## config.mk

```make
export PLATFORM = ihp-sg13g2
export DESIGN_NAME = instr_fetch_unit
export DESIGN_NICKNAME = d
export VERILOG_FILES = /design/src/rtl/instr_fetch_unit.sv
export SDC_FILE = /design/constraint.sdc
export NUM_CORES = 1
export LEC_CHECK = 0
export BUFFER_PORTS_ARGS = -buffer_cell sg13g2_buf_2
export CAP_MARGIN = 20
export CORE_ASPECT_RATIO = 1.25
export CORE_MARGIN = 20
export CORE_UTILIZATION = 55
export CTS_CLUSTER_DIAMETER = 100
export DETAILED_ROUTE_END_ITERATION = 16
export HOLD_SLACK_MARGIN = 0.03
export PLACE_DENSITY_LB_ADDON = 0.08
export SYNTH_ARGS = -nofsm -noshare
export SYNTH_HDL_FRONTEND = slang
export SYNTH_SLANG_ARGS = --single-unit
```

## constraint.sdc

```tcl
create_clock -name clk_in -period 2.7 [get_ports clk_in]
set_clock_uncertainty 0.05 [all_clocks]
set_input_delay 0.54 -clock clk_in [delete_from_list [all_inputs] [get_ports clk_in]]
set_output_delay 0.54 -clock clk_in [all_outputs]
set_load 0.005 [all_outputs]
```

## src/rtl/instr_fetch_unit.sv

```systemverilog
// Instruction fetch front end: issues pipelined word reads to the fixed-latency
// program memory and queues returned words for decode in a show-ahead buffer.
module instr_fetch_unit #(
    parameter int unsigned FIFO_DEPTH = 4,
    parameter logic [31:0] RESET_PC   = 32'h0000_0000
) (
    input  logic        clk_in,
    input  logic        rst_n_in,
    input  logic        enable_in,
    input  logic        redirect_in,
    input  logic [31:0] redirect_pc_in,
    output logic [31:0] mem_addr_out,
    output logic        mem_read_request_out,
    input  logic [31:0] mem_instr_in,
    input  logic        mem_data_valid_in,
    output logic [31:0] instr_out,
    output logic [31:0] pc_out,
    output logic        valid_out,
    input  logic        ready_in
);

    localparam int unsigned CNT_W = $clog2(FIFO_DEPTH + 1);
    localparam int unsigned SUM_W = CNT_W + 1;
    localparam int unsigned PTR_W = $clog2(FIFO_DEPTH);
    localparam logic [SUM_W-1:0] DEPTH_C  = SUM_W'(FIFO_DEPTH);
    localparam logic [PTR_W-1:0] LAST_PTR = PTR_W'(FIFO_DEPTH - 1);

    logic [31:0]      fetch_pc;
    logic [31:0]      resp_pc;
    logic [31:0]      target_pc;
    logic [CNT_W-1:0] inflight;
    logic [CNT_W-1:0] discard;
    logic [CNT_W-1:0] count;
    logic [PTR_W-1:0] rd_ptr;
    logic [PTR_W-1:0] wr_ptr;
    logic [31:0]      fifo_pc    [FIFO_DEPTH];
    logic [31:0]      fifo_instr [FIFO_DEPTH];
    logic [SUM_W-1:0] credits_used;
    logic             head_valid;
    logic             issue;
    logic             ret_live;
    logic             push;
    logic             pop;
    logic             unused_pc_lsbs;

    function automatic logic [PTR_W-1:0] ptr_next(input logic [PTR_W-1:0] p);
        return (p == LAST_PTR) ? '0 : p + PTR_W'(1);
    endfunction

    assign target_pc      = {redirect_pc_in[31:2], 2'b00};
    assign unused_pc_lsbs = ^redirect_pc_in[1:0];

    // Buffered plus outstanding words never exceed the buffer size, so a push always has room.
    assign credits_used = SUM_W'(count) + SUM_W'(inflight);
    assign head_valid   = (count != '0);
    assign issue        = enable_in && !redirect_in && (credits_used < DEPTH_C);
    assign ret_live     = mem_data_valid_in && (inflight != '0);
    assign push         = ret_live && (discard == '0) && !redirect_in;
    assign pop          = head_valid && ready_in;

    always_ff @(posedge clk_in or negedge rst_n_in) begin
        if (!rst_n_in) begin
            fetch_pc             <= RESET_PC;
            resp_pc              <= RESET_PC;
            mem_addr_out         <= RESET_PC;
            mem_read_request_out <= 1'b0;
            inflight             <= '0;
            discard              <= '0;
        end else if (redirect_in) begin
            // Everything still outstanding belongs to the old stream and must be dropped.
            fetch_pc             <= target_pc;
            resp_pc              <= target_pc;
            mem_read_request_out <= 1'b0;
            inflight             <= inflight - CNT_W'(ret_live);
            discard              <= inflight - CNT_W'(ret_live);
        end else begin
            mem_read_request_out <= issue;
            if (issue) begin
                mem_addr_out <= fetch_pc;
                fetch_pc     <= fetch_pc + 32'd4;
            end
            inflight <= inflight + CNT_W'(issue) - CNT_W'(ret_live);
            if (ret_live && (discard != '0)) begin
                discard <= discard - CNT_W'(1);
            end
            if (push) begin
                resp_pc <= resp_pc + 32'd4;
            end
        end
    end

    always_ff @(posedge clk_in or negedge rst_n_in) begin
        if (!rst_n_in) begin
            rd_ptr <= '0;
            wr_ptr <= '0;
            count  <= '0;
            for (int i = 0; i < int'(FIFO_DEPTH); i++) begin
                fifo_pc[i]    <= '0;
                fifo_instr[i] <= '0;
            end
        end else if (redirect_in) begin
            rd_ptr <= '0;
            wr_ptr <= '0;
            count  <= '0;
        end else begin
            if (push) begin
                fifo_pc[wr_ptr]    <= resp_pc;
                fifo_instr[wr_ptr] <= mem_instr_in;
                wr_ptr             <= ptr_next(wr_ptr);
            end
            if (pop) begin
                rd_ptr <= ptr_next(rd_ptr);
            end
            count <= count + CNT_W'(push) - CNT_W'(pop);
        end
    end

    assign valid_out = head_valid;
    assign instr_out = head_valid ? fifo_instr[rd_ptr] : '0;
    assign pc_out    = head_valid ? fifo_pc[rd_ptr] : '0;

endmodule

```

==> out/summary.txt, run 1 <==
Peak supply drop -> 7440 uV
Sequential area share after synthesis -> 56.9%
Die width -> 250 um
Peak per-stage delay on the critical path -> 0.34 ns
Number of port buffers -> 161
CP startpoint kind -> register
Share of layout cells above drive strength 1 -> 16.1%
Initial DRC count -> 465
Critical-path top delay cell -> dfrbpq_1
Actual slew at the worst max-slew pin -> 0.465 ns
GRT Overall Usage -> 8.89%
Slew Viols, Final -> 0
Relative slew slack -> 81.4%
Placed insts -> 1484
Wirelength per Cell -> 33.5 um
Detailed placement HPWL -> 39100 um
Total wire length -> 51700 um
Die area -> 0.0756 sq mm
Leak -> 1490 nW
CTS H-tree lvls -> 3
Critical path, cell by cell -> buf_2 > buf_2 > mux4_1 > and2_1 > buf_2
Hold buffer count at CTS -> 0
Num CTS Buffers -> 53
CTS tree -> done
Final Non-Filler Cells -> 1541
Nature of the critical path endpoint -> output pin
Vias -> 10300
Commonest non-fill, non-tap cells in the layout -> dfrbpq_1, mux2_1, buf_2
Critical path's most frequent cell -> buf_2
Setup Viol. Count Final -> 0
Syn Std Cell Area -> 0.0303 sq mm
Synthesized instance count -> 1271
CTS sink cnt -> 352
Worst EP arrival -> 1.68 ns
Utilization after layout -> 63.4%
ANT nets after route -> 0
DRC -> 0
Clock Latency Late Sink -> 0.33 ns
# fillers -> 2458
Status -> complete, no violations
Core Rows -> 68
Critical-path maximum fanout -> 8
CP Class -> register to output pin
Final nets -> 1609
Pwr dens -> 463 mW/mm^2
Ant. Diodes -> 0
Hold Vio Cnt, Final -> 0
Core area -> 0.0539 sq mm
Most common cell after layout, fill and taps aside -> dfrbpq_1
Max-fanout violation count -> 0
Maximum clock rate -> 441 MHz
First-pass GRT wire length -> 79900 um
Largest net degree at the start of global routing -> 9
Post-synthesis register bit count -> 352
Max_cap viols -> 0
TNS Setup -> 0 ns
Initial antenna violation count -> 0
Clock root buffer -> buf_8
GP Congestion -> 0.508
Fin crit share -> 83.9%
IO Count -> 168
Post-CTS sizing -> 0
Starting Density -> 56.2%
Hold Crit Class -> register to register
DRT Pass-1 Iters -> 4
CTS Buffer Depth -> 3
Synth Area per Inst -> 23.9 sq um
Yosys cell types -> 37
CTS clk-pin slew, worst paths -> 0.03 ns
Overflow after GRT -> 0
Routed vias/inst -> 6.67
Post-CTS Setup Repair Bufs -> 0
WP data required -> 2.11 ns
Yosys warning count -> 1
RSZ-0062 raised after global routing -> false
Vias in the first global route -> 11400
# Taps -> 0
Post-layout min period -> 2.27 ns
Area Overhead vs Synth -> 12.8%
Die H -> 302 um
## synth_stat cells (all sizes together)
master | n | area [sq um]
a21o | 8 | 102
a21oi | 12 | 109
a221oi | 6 | 87.1
a22oi | 4 | 43.4
and2 | 71 | 644
and3 | 6 | 76.2
and4 | 9 | 132
buf | 125 | 1340
dfrbpq | 352 | 17200
dlygate4sd2 | 2 | 29.0
inv | 15 | 81.6
mux2 | 274 | 4970
mux4 | 62 | 2360
nand2 | 71 | 515
nand2b | 14 | 127
nand3 | 35 | 318
nand3b | 3 | 38.1
nand4 | 20 | 218
nor2 | 26 | 189
nor2b | 13 | 118
nor3 | 10 | 112
nor4 | 4 | 54.4
o21ai | 77 | 699
or2 | 5 | 47.2
or3 | 7 | 90.7
or4 | 2 | 29.0
tielo | 1 | 7.26
xnor2 | 13 | 189
xor2 | 24 | 348
## registers in the layout, indices dropped and copies added (netlist names)
| register | count |
|---|---|
| inflight | 3 |
| mem_read_request_out | 1 |
| wr_ptr | 2 |
| resp_pc | 30 |
| rd_ptr | 2 |
| mem_addr_out | 30 |
| discard | 3 |
| fifo_instr | 128 |
| fifo_pc | 120 |
| fetch_pc | 30 |
| count | 3 |
## layer usage
layer | vias up | track usage [%] | routed length (um) | share of wire [%]
Metal1 | 5396 | - | - | -
Metal2 | 4776 | 21.6 | 26800 | 52
Metal3 | 100 | 14.6 | 23800 | 46
Metal4 | 0 | 0 | 1040 | 2.0
Metal5 | - | 0 | 0 | 0
## layout make-up
cell class | instances | area [sq um] | share of cell area (%)
Clock buffer | 57 | 2390 | 6.99
Sequential cell | 352 | 17200 | 50.4
Inverter | 15 | 81.6 | 0.239
Tie cell | 4 | 29.0 | 0.0849
Multi-Input combinational cell | 776 | 11600 | 34.0
Timing Repair Buffer | 337 | 2830 | 8.27
## through the flow
stage | instance area, sq um | setup WS (ns) | hold slack, ns | power, W
final | 34200 | 0.434 | 0.237 | 0.0158
after global routing | 34200 | 0.289 | 0.250 | 0.0164
after CTS | 34200 | 0.379 | 0.238 | 0.0159
after detailed placement | 31800 | 0.643 | 0.226 | 0.0116
after global placement | 31800 | 0.664 | 0.223 | 0.0115
after floorplan | 30300 | 0.970 | 0.212 | 0.0108
## kinds of logic after synthesis
kind of cell | synth area share [%]
buffers and inverters | 4.77
xor gates and xnor gates | 1.77
and+or+nand+nor | 8.94
DFF | 56.9
muxes | 24.2
AOI/OAI and AO/OA | 3.43
other | 0.0239
## path summary, 6_finish.rpt
check / endpoint / from / slack [ns] / cells past startpoint
worst max-delay path: pc_out[22] / rd_ptr[0] / 0.43 / 5
worst min-delay path: mem_addr_out[9] / mem_addr_out[9] / 0.24 / 2
worst max register to register: fetch_pc[27] / fetch_pc[10] / 0.87 / 7
worst min register to register: mem_addr_out[9] / mem_addr_out[9] / 0.24 / 2
max in group asynchronous: fifo_instr[47] / rst_n_in / 1.40 / 5
min in group asynchronous: fifo_pc[109] / rst_n_in / 0.60 / 2
## critical path: cells and delay by family (launching register included)
kind,cells,cell delay [ns]
flops,1,0.34
simple gates,1,0.09
mux,1,0.31
buf+inv,3,0.60
## report_power, final
group	switching (W)	internal, W
registers	0.000468	0.00868
logic	0.000889	0.00148
clock network	0.00149	0.00281
Power figures use the tool's default switching activity.
==> inputs of run 2 (changes only) <==
--- a/config.mk
+++ b/config.mk
@@ -5,6 +5,7 @@
 export SDC_FILE = /design/constraint.sdc
 export NUM_CORES = 1
 export LEC_CHECK = 0
+export ABC_AREA = 1
 export BUFFER_PORTS_ARGS = -buffer_cell sg13g2_buf_2
 export CAP_MARGIN = 20
 export CORE_ASPECT_RATIO = 1.25
==> constraint.sdc (replaced) <==
create_clock -name clk_in -period 2.3 [get_ports clk_in]
set_clock_uncertainty 0.05 [all_clocks]
set_input_delay 0.46 -clock clk_in [delete_from_list [all_inputs] [get_ports clk_in]]
set_output_delay 0.46 -clock clk_in [all_outputs]
set_load 0.005 [all_outputs]
==> run 2 against run 1 <==
The flow now finishes with violations (negative setup slack). Sequential share of layout area decreased by 2.8 points. Critical path type is now register to register. Global-route usage grew 1.3 points. Core utilization up 2.6 points. Area after synthesis is 0.78% higher. Cell area rose by 5.8%.
==> out/summary.txt, run 2 <==
Routed vias/inst -> 6.11 (-8.3%)
Area Overhead vs Synth -> 18.4%
Slew Viols, Final -> 0 (unchanged)
GRT Overall Usage -> 10.2% (+1.3 points)
Total wire length -> 61000 um (+18%)
First-pass GRT wire length -> 94500 um (+18%)
Clock Latency Late Sink -> 0.32 ns (about the same)
Status -> finished, violations left
Hold Vio Cnt, Final -> 0 (unchanged)
Most common cell after layout, fill and taps aside -> o21ai_1
Synthesized instance count -> 1957 (+54%)
Yosys warning count -> 1 (unchanged)
Post-synthesis register bit count -> 352 (unchanged)
Sequential area share after synthesis -> 56.4% (-0.44 points)
Register share of total power -> 54.0% (-3.8 points)
CTS Buffer Depth -> 3 (unchanged)
Max_cap viols -> 0 (unchanged)
Worst setup margin -> -0.0254 ns (-0.459 ns)
CTS H-tree lvls -> 3 (unchanged)
Die width -> 251 um (+0.33%)
Core Rows -> 69 (+1.5%)
Fin crit share -> 101%
Detailed placement HPWL -> 45300 um (+16%)
HP Start -> fifo_pc[68]
Yosys cell types -> 26 (-30%)
Critical-path maximum fanout -> 3 (-5)
Starting Density -> 55.7% (-0.51 points)
Leak -> 1400 nW (-6.5%)
Place WS -> -0.0940 ns (-0.737 ns)
Number of port buffers -> 161 (unchanged)
Clock root buffer -> buf_8
Share of layout cells above drive strength 1 -> 12.0% (-4.1 points)
Wirelength per Cell -> 25.4 um (-24%)
Worst reg2reg path depth -> 19 (+12)
WL Metal3 -> 27400 um (+15%)
Yosys top cell area share -> 56.4% (-0.44 points)
Sw power -> 0.00471 W (+65%)
CP Class -> register to register
Actual slew at the worst max-slew pin -> 0.356 ns (-0.110 ns)
Reg2reg start -> resp_pc[4]
Synth Area per Inst -> 15.6 sq um (-35%)
Die H -> 304 um (+0.34%)
Combinational power share -> 21.1% (+6.1 points)
GP Congestion -> 0.517 (+1.7%)
Hold Crit Class -> register to register
Syn Std Cell Area -> 0.0306 sq mm (+0.78%)
Metal2 wire length -> 32200 um (+20%)
Worst EP arrival -> 2.46 ns (+0.78 ns)
Relative slew slack -> 85.8% (+4.4 points)
Largest Register -> fifo_instr
Hold path depth -> 2 (unchanged)
Tot Pwr -> 0.0203 W (+28%)
Hold buffer count at CTS -> 0 (unchanged)
Initial antenna violation count -> 0 (unchanged)
Top FF cell, synth -> dfrbpq_1
RSZ-0062 raised after global routing -> true
R2R Setup Slk -> -0.03 ns (-0.90 ns)
Overflow after GRT -> 0 (unchanged)
Hold EP -> fifo_pc[68]
CP startpoint kind -> register
Post-layout min period -> 2.33 ns
CTS clk-pin slew, worst paths -> 0.03 ns (about the same)
Metal4 Routed Length -> 1440 um (+39%)
Vias -> 14700 (+43%)
Worst reg2reg endpoint -> resp_pc[31]
Ant. Diodes -> 0 (unchanged)
# Taps -> 0 (unchanged)
Cell area after layout -> 0.0362 sq mm (+5.8%)
IO Count -> 168 (unchanged)
Max-fanout violation count -> 0 (unchanged)
DRT Pass-1 Iters -> 4 (unchanged)
CTS sink cnt -> 352 (unchanged)
Largest regs -> fifo_instr (128), fifo_pc (120)
TNS Setup -> -0.0617 ns (-0.0617 ns)
Maximum clock rate -> 430 MHz
Largest register FFs -> 128 (unchanged)
# fillers -> 2704 (+10%)
Failing checks -> negative setup slack
Nature of the critical path endpoint -> register
Final nets -> 2468 (+53%)
CTS tree -> done
Commonest non-fill, non-tap cells in the layout -> o21ai_1, nand2_1, dfrbpq_1
Clk pwr share -> 24.9% (-2.3 points)
WP data required -> 2.44 ns (+0.33 ns)
Peak supply drop -> 11400 uV (+54%)
Die area -> 0.0761 sq mm (+0.66%)
DRC -> 0 (unchanged)
Vias in the first global route -> 14700 (+29%)
Synth top area cells -> dfrbpq_1, o21ai_1, nand2_1, a21oi_1, nand2b_1
Initial DRC count -> 631 (+36%)
Most frequent cell after synthesis -> o21ai_1
Yosys top cell by area -> dfrbpq_1
Cell Int Power -> 0.0156 W (+20%)
Switch share -> 23.2% (+5.2 points)
Setup Viol. Count Final -> 3 (+3)
Placed cell area -> 0.0332 sq mm (+4.5%)
Pwr dens -> 561 mW/mm^2 (+21%)
ANT nets after route -> 0 (unchanged)
Core area -> 0.0548 sq mm (+1.7%)
Largest net degree at the start of global routing -> 9 (unchanged)
Num CTS Buffers -> 53 (unchanged)
Commonest cells in the netlist -> o21ai_1, nand2_1, dfrbpq_1, inv_1, a21oi_1
[run 2: per-layer routing]
metal   vias to the layer above  track usage [%]  part of all wire [%]
Metal1                     7628                -                     -
Metal4                        0                0                   2.4
Metal2                     6779             24.9                    53
Metal3                      256             16.6                    45
Metal5                        -                0                     0
[run 2: logic make-up (layout without fill, tap and decap cells)]
logic type             Yosys count  in the layout  share of synthesized area, %
AO/OA/AOI/OAI                  572            572                          17.2
XOR/XNOR                        23             23                          1.09
buffers and inverters          322            762                          6.69
flip-flops                     352            352                          56.4
multiplexers                     5              5                         0.303
other                            1              4                        0.0238
AND/OR/NAND/NOR                682            682                          18.2
[run 2: layout make-up]
class                           instances  area [sq um]  share of cell area [%]
Multi-Input combinational cell       1282         11300                    31.2
Sequential cell                       352         17200                    47.7
Clock buffer                           57          2390                    6.60
Timing Repair Buffer                  523          4200                    11.6
Inverter                              182          1010                    2.78
Tie cell                                4          29.0                  0.0802
[run 2: repair_timing]
item                                    in CTS  in global routing
setup buffers                                6                 64
gates resized for setup                      0                 20
cloned                                       0                  0
pin swaps                                    6                 19
endpoints found under the hold margin        0                  0
endpoints found under the setup margin       2                 27
[run 2: per-stage QoR]
step	hold WS, ns	utilization (%)	cells
detailed placement	0.228	60.6	2274
global placement	0.225	60.6	2273
global route	0.235	66.0	2400
floorplan	0.214	-	1960
finish	0.234	66.0	2400
CTS	0.237	65.1	2337
[run 2: power by group through the flow]
stage               Combinational (W)  Sequential (W)  Clock (W)
floorplan                     0.00249          0.0109          0
global placement              0.00409          0.0110          0
detailed placement            0.00419          0.0110          0
CTS                           0.00423          0.0110    0.00509
global route                  0.00484          0.0111    0.00529
finish                        0.00428          0.0110    0.00505
[run 2: how the worst max path moves through the flow]
stage / startpoint / endpoint
after floorplan: fetch_pc[3] / fetch_pc[31]
after global placement: resp_pc[4] / resp_pc[31]
after detailed placement: resp_pc[4] / resp_pc[31]
after CTS: resp_pc[3] / resp_pc[31]
after global routing: resp_pc[4] / resp_pc[30]
final: resp_pc[4] / resp_pc[31]
[run 2: worst max-delay path, stage by stage, from the launching register on]
cell and delay, ns:
dfrbpq_1 0.19, nand3_1 0.13, nor2_2 0.11, nand2_2 0.07, nor2_2 0.08, nand2_2 0.07
nor2_2 0.07, nand2_2 0.08, nor2_2 0.07, nand2_2 0.06, nor2_2 0.06, nand2_2 0.07
nor2_2 0.07, nand4_1 0.16, nor3_2 0.14, nand4_1 0.19, nor3_2 0.16, nand3_1 0.14
xnor2_1 0.12, o21ai_1 0.10
==> inputs of run 3 (changes only) <==
--- a/config.mk
+++ b/config.mk
@@ -8,13 +8,12 @@
 export ABC_AREA = 1
 export BUFFER_PORTS_ARGS = -buffer_cell sg13g2_buf_2
 export CAP_MARGIN = 20
-export CORE_ASPECT_RATIO = 1.25
 export CORE_MARGIN = 20
 export CORE_UTILIZATION = 55
 export CTS_CLUSTER_DIAMETER = 100
 export DETAILED_ROUTE_END_ITERATION = 16
 export HOLD_SLACK_MARGIN = 0.03
-export PLACE_DENSITY_LB_ADDON = 0.08
+export PLACE_DENSITY = 0.77
 export SYNTH_ARGS = -nofsm -noshare
 export SYNTH_HDL_FRONTEND = slang
 export SYNTH_SLANG_ARGS = --single-unit
==> run 3 against run 2 <==
The flow still finishes with violations (negative setup slack). Critical path depth grew 8. Register-to-register slack lost 0.10 ns. Non-clock buffer count shrank 27. Clock power is essentially flat. Largest cell class unchanged.
==> out/summary.txt, run 3 (same netlist as run 2, synthesis figures left out) <==
Most common cell after layout, fill and taps aside -> o21ai_1
TNS Setup -> -0.157 ns (-0.0953 ns)
Post-layout min period -> 2.43 ns (+0.101 ns)
Setup Viol. Count Final -> 2 (-1)
ANT nets after route -> 0 (unchanged)
Max-fanout violation count -> 0 (unchanged)
Total wire length -> 61700 um (+1.3%)
Die width -> 276 um (+9.9%)
Die H -> 276 um (-9.2%)
Leak -> 1380 nW (-1.2%)
Slew Viols, Final -> 0 (unchanged)
Die area -> 0.0760 sq mm (-0.16%)
Commonest non-fill, non-tap cells in the layout -> o21ai_1, nand2_1, dfrbpq_1
Vias -> 14800 (+1.1%)
Worst setup margin -> -0.126 ns (-0.101 ns)
CTS clk-pin slew, worst paths -> 0.03 ns (about the same)
CTS Buffer Depth -> 3 (unchanged)
DRT Pass-1 Iters -> 4 (unchanged)
WP buf/inv -> 20 (+20)
Detailed placement HPWL -> 46000 um (+1.6%)
Worst-case hold slack -> 0.232 ns (-0.00154 ns)
CTS sink cnt -> 352 (unchanged)
GRT Overall Usage -> 10.2% (about the same)
Critical path's most frequent cell -> buf_1
Largest net degree at the start of global routing -> 9 (unchanged)
Place WS -> -0.0989 ns (-0.00487 ns)
CP startpoint -> resp_pc[3]
Failing checks -> negative setup slack
CP Class -> register to register
# fillers -> 2576 (-4.7%)
WP data required -> 2.44 ns (about the same)
Status -> finished, violations left
Nature of the critical path endpoint -> register
Hold Vio Cnt, Final -> 0 (unchanged)
Clock Latency Late Sink -> 0.32 ns (about the same)
Critical-path top delay cell -> dfrbpq_1
Fin crit share -> 105% (+4.4 points)
Max_cap viols -> 0 (unchanged)
Initial antenna violation count -> 0 (unchanged)
Reg2reg start -> resp_pc[3]
# Taps -> 0 (unchanged)
Area Overhead vs Synth -> 17.9%
IO Count -> 168 (unchanged)
Critical-path maximum fanout -> 3 (unchanged)
Peak per-stage delay on the critical path -> 0.18 ns (about the same)
Worst EP arrival -> 2.56 ns (+0.10 ns)
Initial DRC count -> 731 (+16%)
HP Start -> rd_ptr[1]
Relative slew slack -> 83.9% (-2.0 points)
Metal4 Routed Length -> 1730 um (+20%)
Peak supply drop -> 11300 uV (-0.97%)
Largest regs -> fifo_instr (128), fifo_pc (120)
Actual slew at the worst max-slew pin -> 0.405 ns (+0.0490 ns)
Tot Pwr -> 0.0203 W (about the same)
Largest Register -> fifo_instr
Wirelength per Cell -> 26.0 um (+2.4%)
Cell area after layout -> 0.0360 sq mm (-0.42%)
First-pass GRT wire length -> 96100 um (+1.7%)
CP startpoint kind -> register
Ant. Diodes -> 0 (unchanged)
Largest register FFs -> 128 (unchanged)
CTS tree -> done
Final nets -> 2441 (-1.1%)
WL Metal3 -> 28300 um (+3.6%)
Num CTS Buffers -> 53 (unchanged)
DRC -> 0 (unchanged)
Hold Crit Class -> register to register
Vias in the first global route -> 14800 (+0.52%)
Share of layout cells above drive strength 1 -> 12.2% (+0.22 points)
Metal2 wire length -> 31700 um (-1.5%)
Hold buffer count at CTS -> 0 (unchanged)
Clock root buffer -> buf_8
Maximum clock rate -> 412 MHz (-4.1%)
Number of port buffers -> 161 (unchanged)
Pwr dens -> 563 mW/mm^2 (+0.35%)
Core Rows -> 61 (-12%)
CTS H-tree lvls -> 3 (unchanged)
Overflow after GRT -> 0 (unchanged)
Placed cell area -> 0.0333 sq mm (+0.29%)
GP Congestion -> 0.533 (+3.2%)
Crit-path leading delay family -> buffers and inverters
Starting Density -> 56.3% (+0.62 points)
Core area -> 0.0542 sq mm (-1.1%)
RSZ-0062 raised after global routing -> true
Routed vias/inst -> 6.25 (+2.3%)
==> run 3: cell types whose count changed in the layout (fill, tap and decap cells not counted), sizes merged <==
cell | previous run | this run
buf | 580 | 553
==> run 3: report_power, final <==
part | switching (W) | internal, W
registers | 0.000551 | 0.0104
clock network | 0.00175 | 0.00330
logic | 0.00242 | 0.00183
total | 0.00472 | 0.0156
==> run 3: layout make-up <==
cell class                 count  area, sq um  area share (%)
sequential                   352        17200            47.9
clock buffer                  57         2390            6.63
tie                            4         29.0          0.0806
timing repair buffer         496         4070            11.3
inverter                     182          996            2.76
multi-input combinational   1282        11300            31.4
==> run 3: path summary, 6_finish.rpt <==
path / end / slack [ns] / cells after the start
hold / removal: rd_ptr[1] / 0.23 / 2
setup reg to reg: resp_pc[8] / -0.13 / 27
hold reg to reg: rd_ptr[1] / 0.23 / 2
setup / recovery: resp_pc[8] / -0.13 / 27
max in group asynchronous: fifo_pc[75] / 1.12 / 4
min in group asynchronous: mem_addr_out[6] / 0.39 / 1
==> run 3: metrics by stage <==
| stage | cells | utilization [%] |
|---|---|---|
| 2_1_floorplan | 1960 | - |
| 3_3_place_gp | 2278 | 61.5 |
| 3_5_place_dp | 2278 | 61.5 |
| 4_1_cts | 2337 | 65.9 |
| 5_1_grt | 2373 | 66.4 |
| 6_report | 2373 | 66.4 |
==> run 3: metal layers <==
metal | global-route usage, % | share of wire [%] | vias to the layer above
Metal3 | 16.9 | 46 | 331
Metal5 | 0 | 0.016 | -
Metal4 | 0 | 2.8 | 4
Metal2 | 24.7 | 51 | 6919
Metal1 | - | - | 7571
==> run 3: what timing repair did <==
action / in CTS / in global routing
pin swaps: 3 / 14
cloned: 0 / 0
setup buffers: 2 / 36
hold endpoints to repair: 0 / 0
resized for setup: 0 / 9
setup endpoints to repair: 3 / 9
==> run 3: tightest hold or removal path: stages, from the launching register on <==
cell      delay, ns
dfrbpq_1       0.17
a21oi_1        0.04
nor3_1         0.03
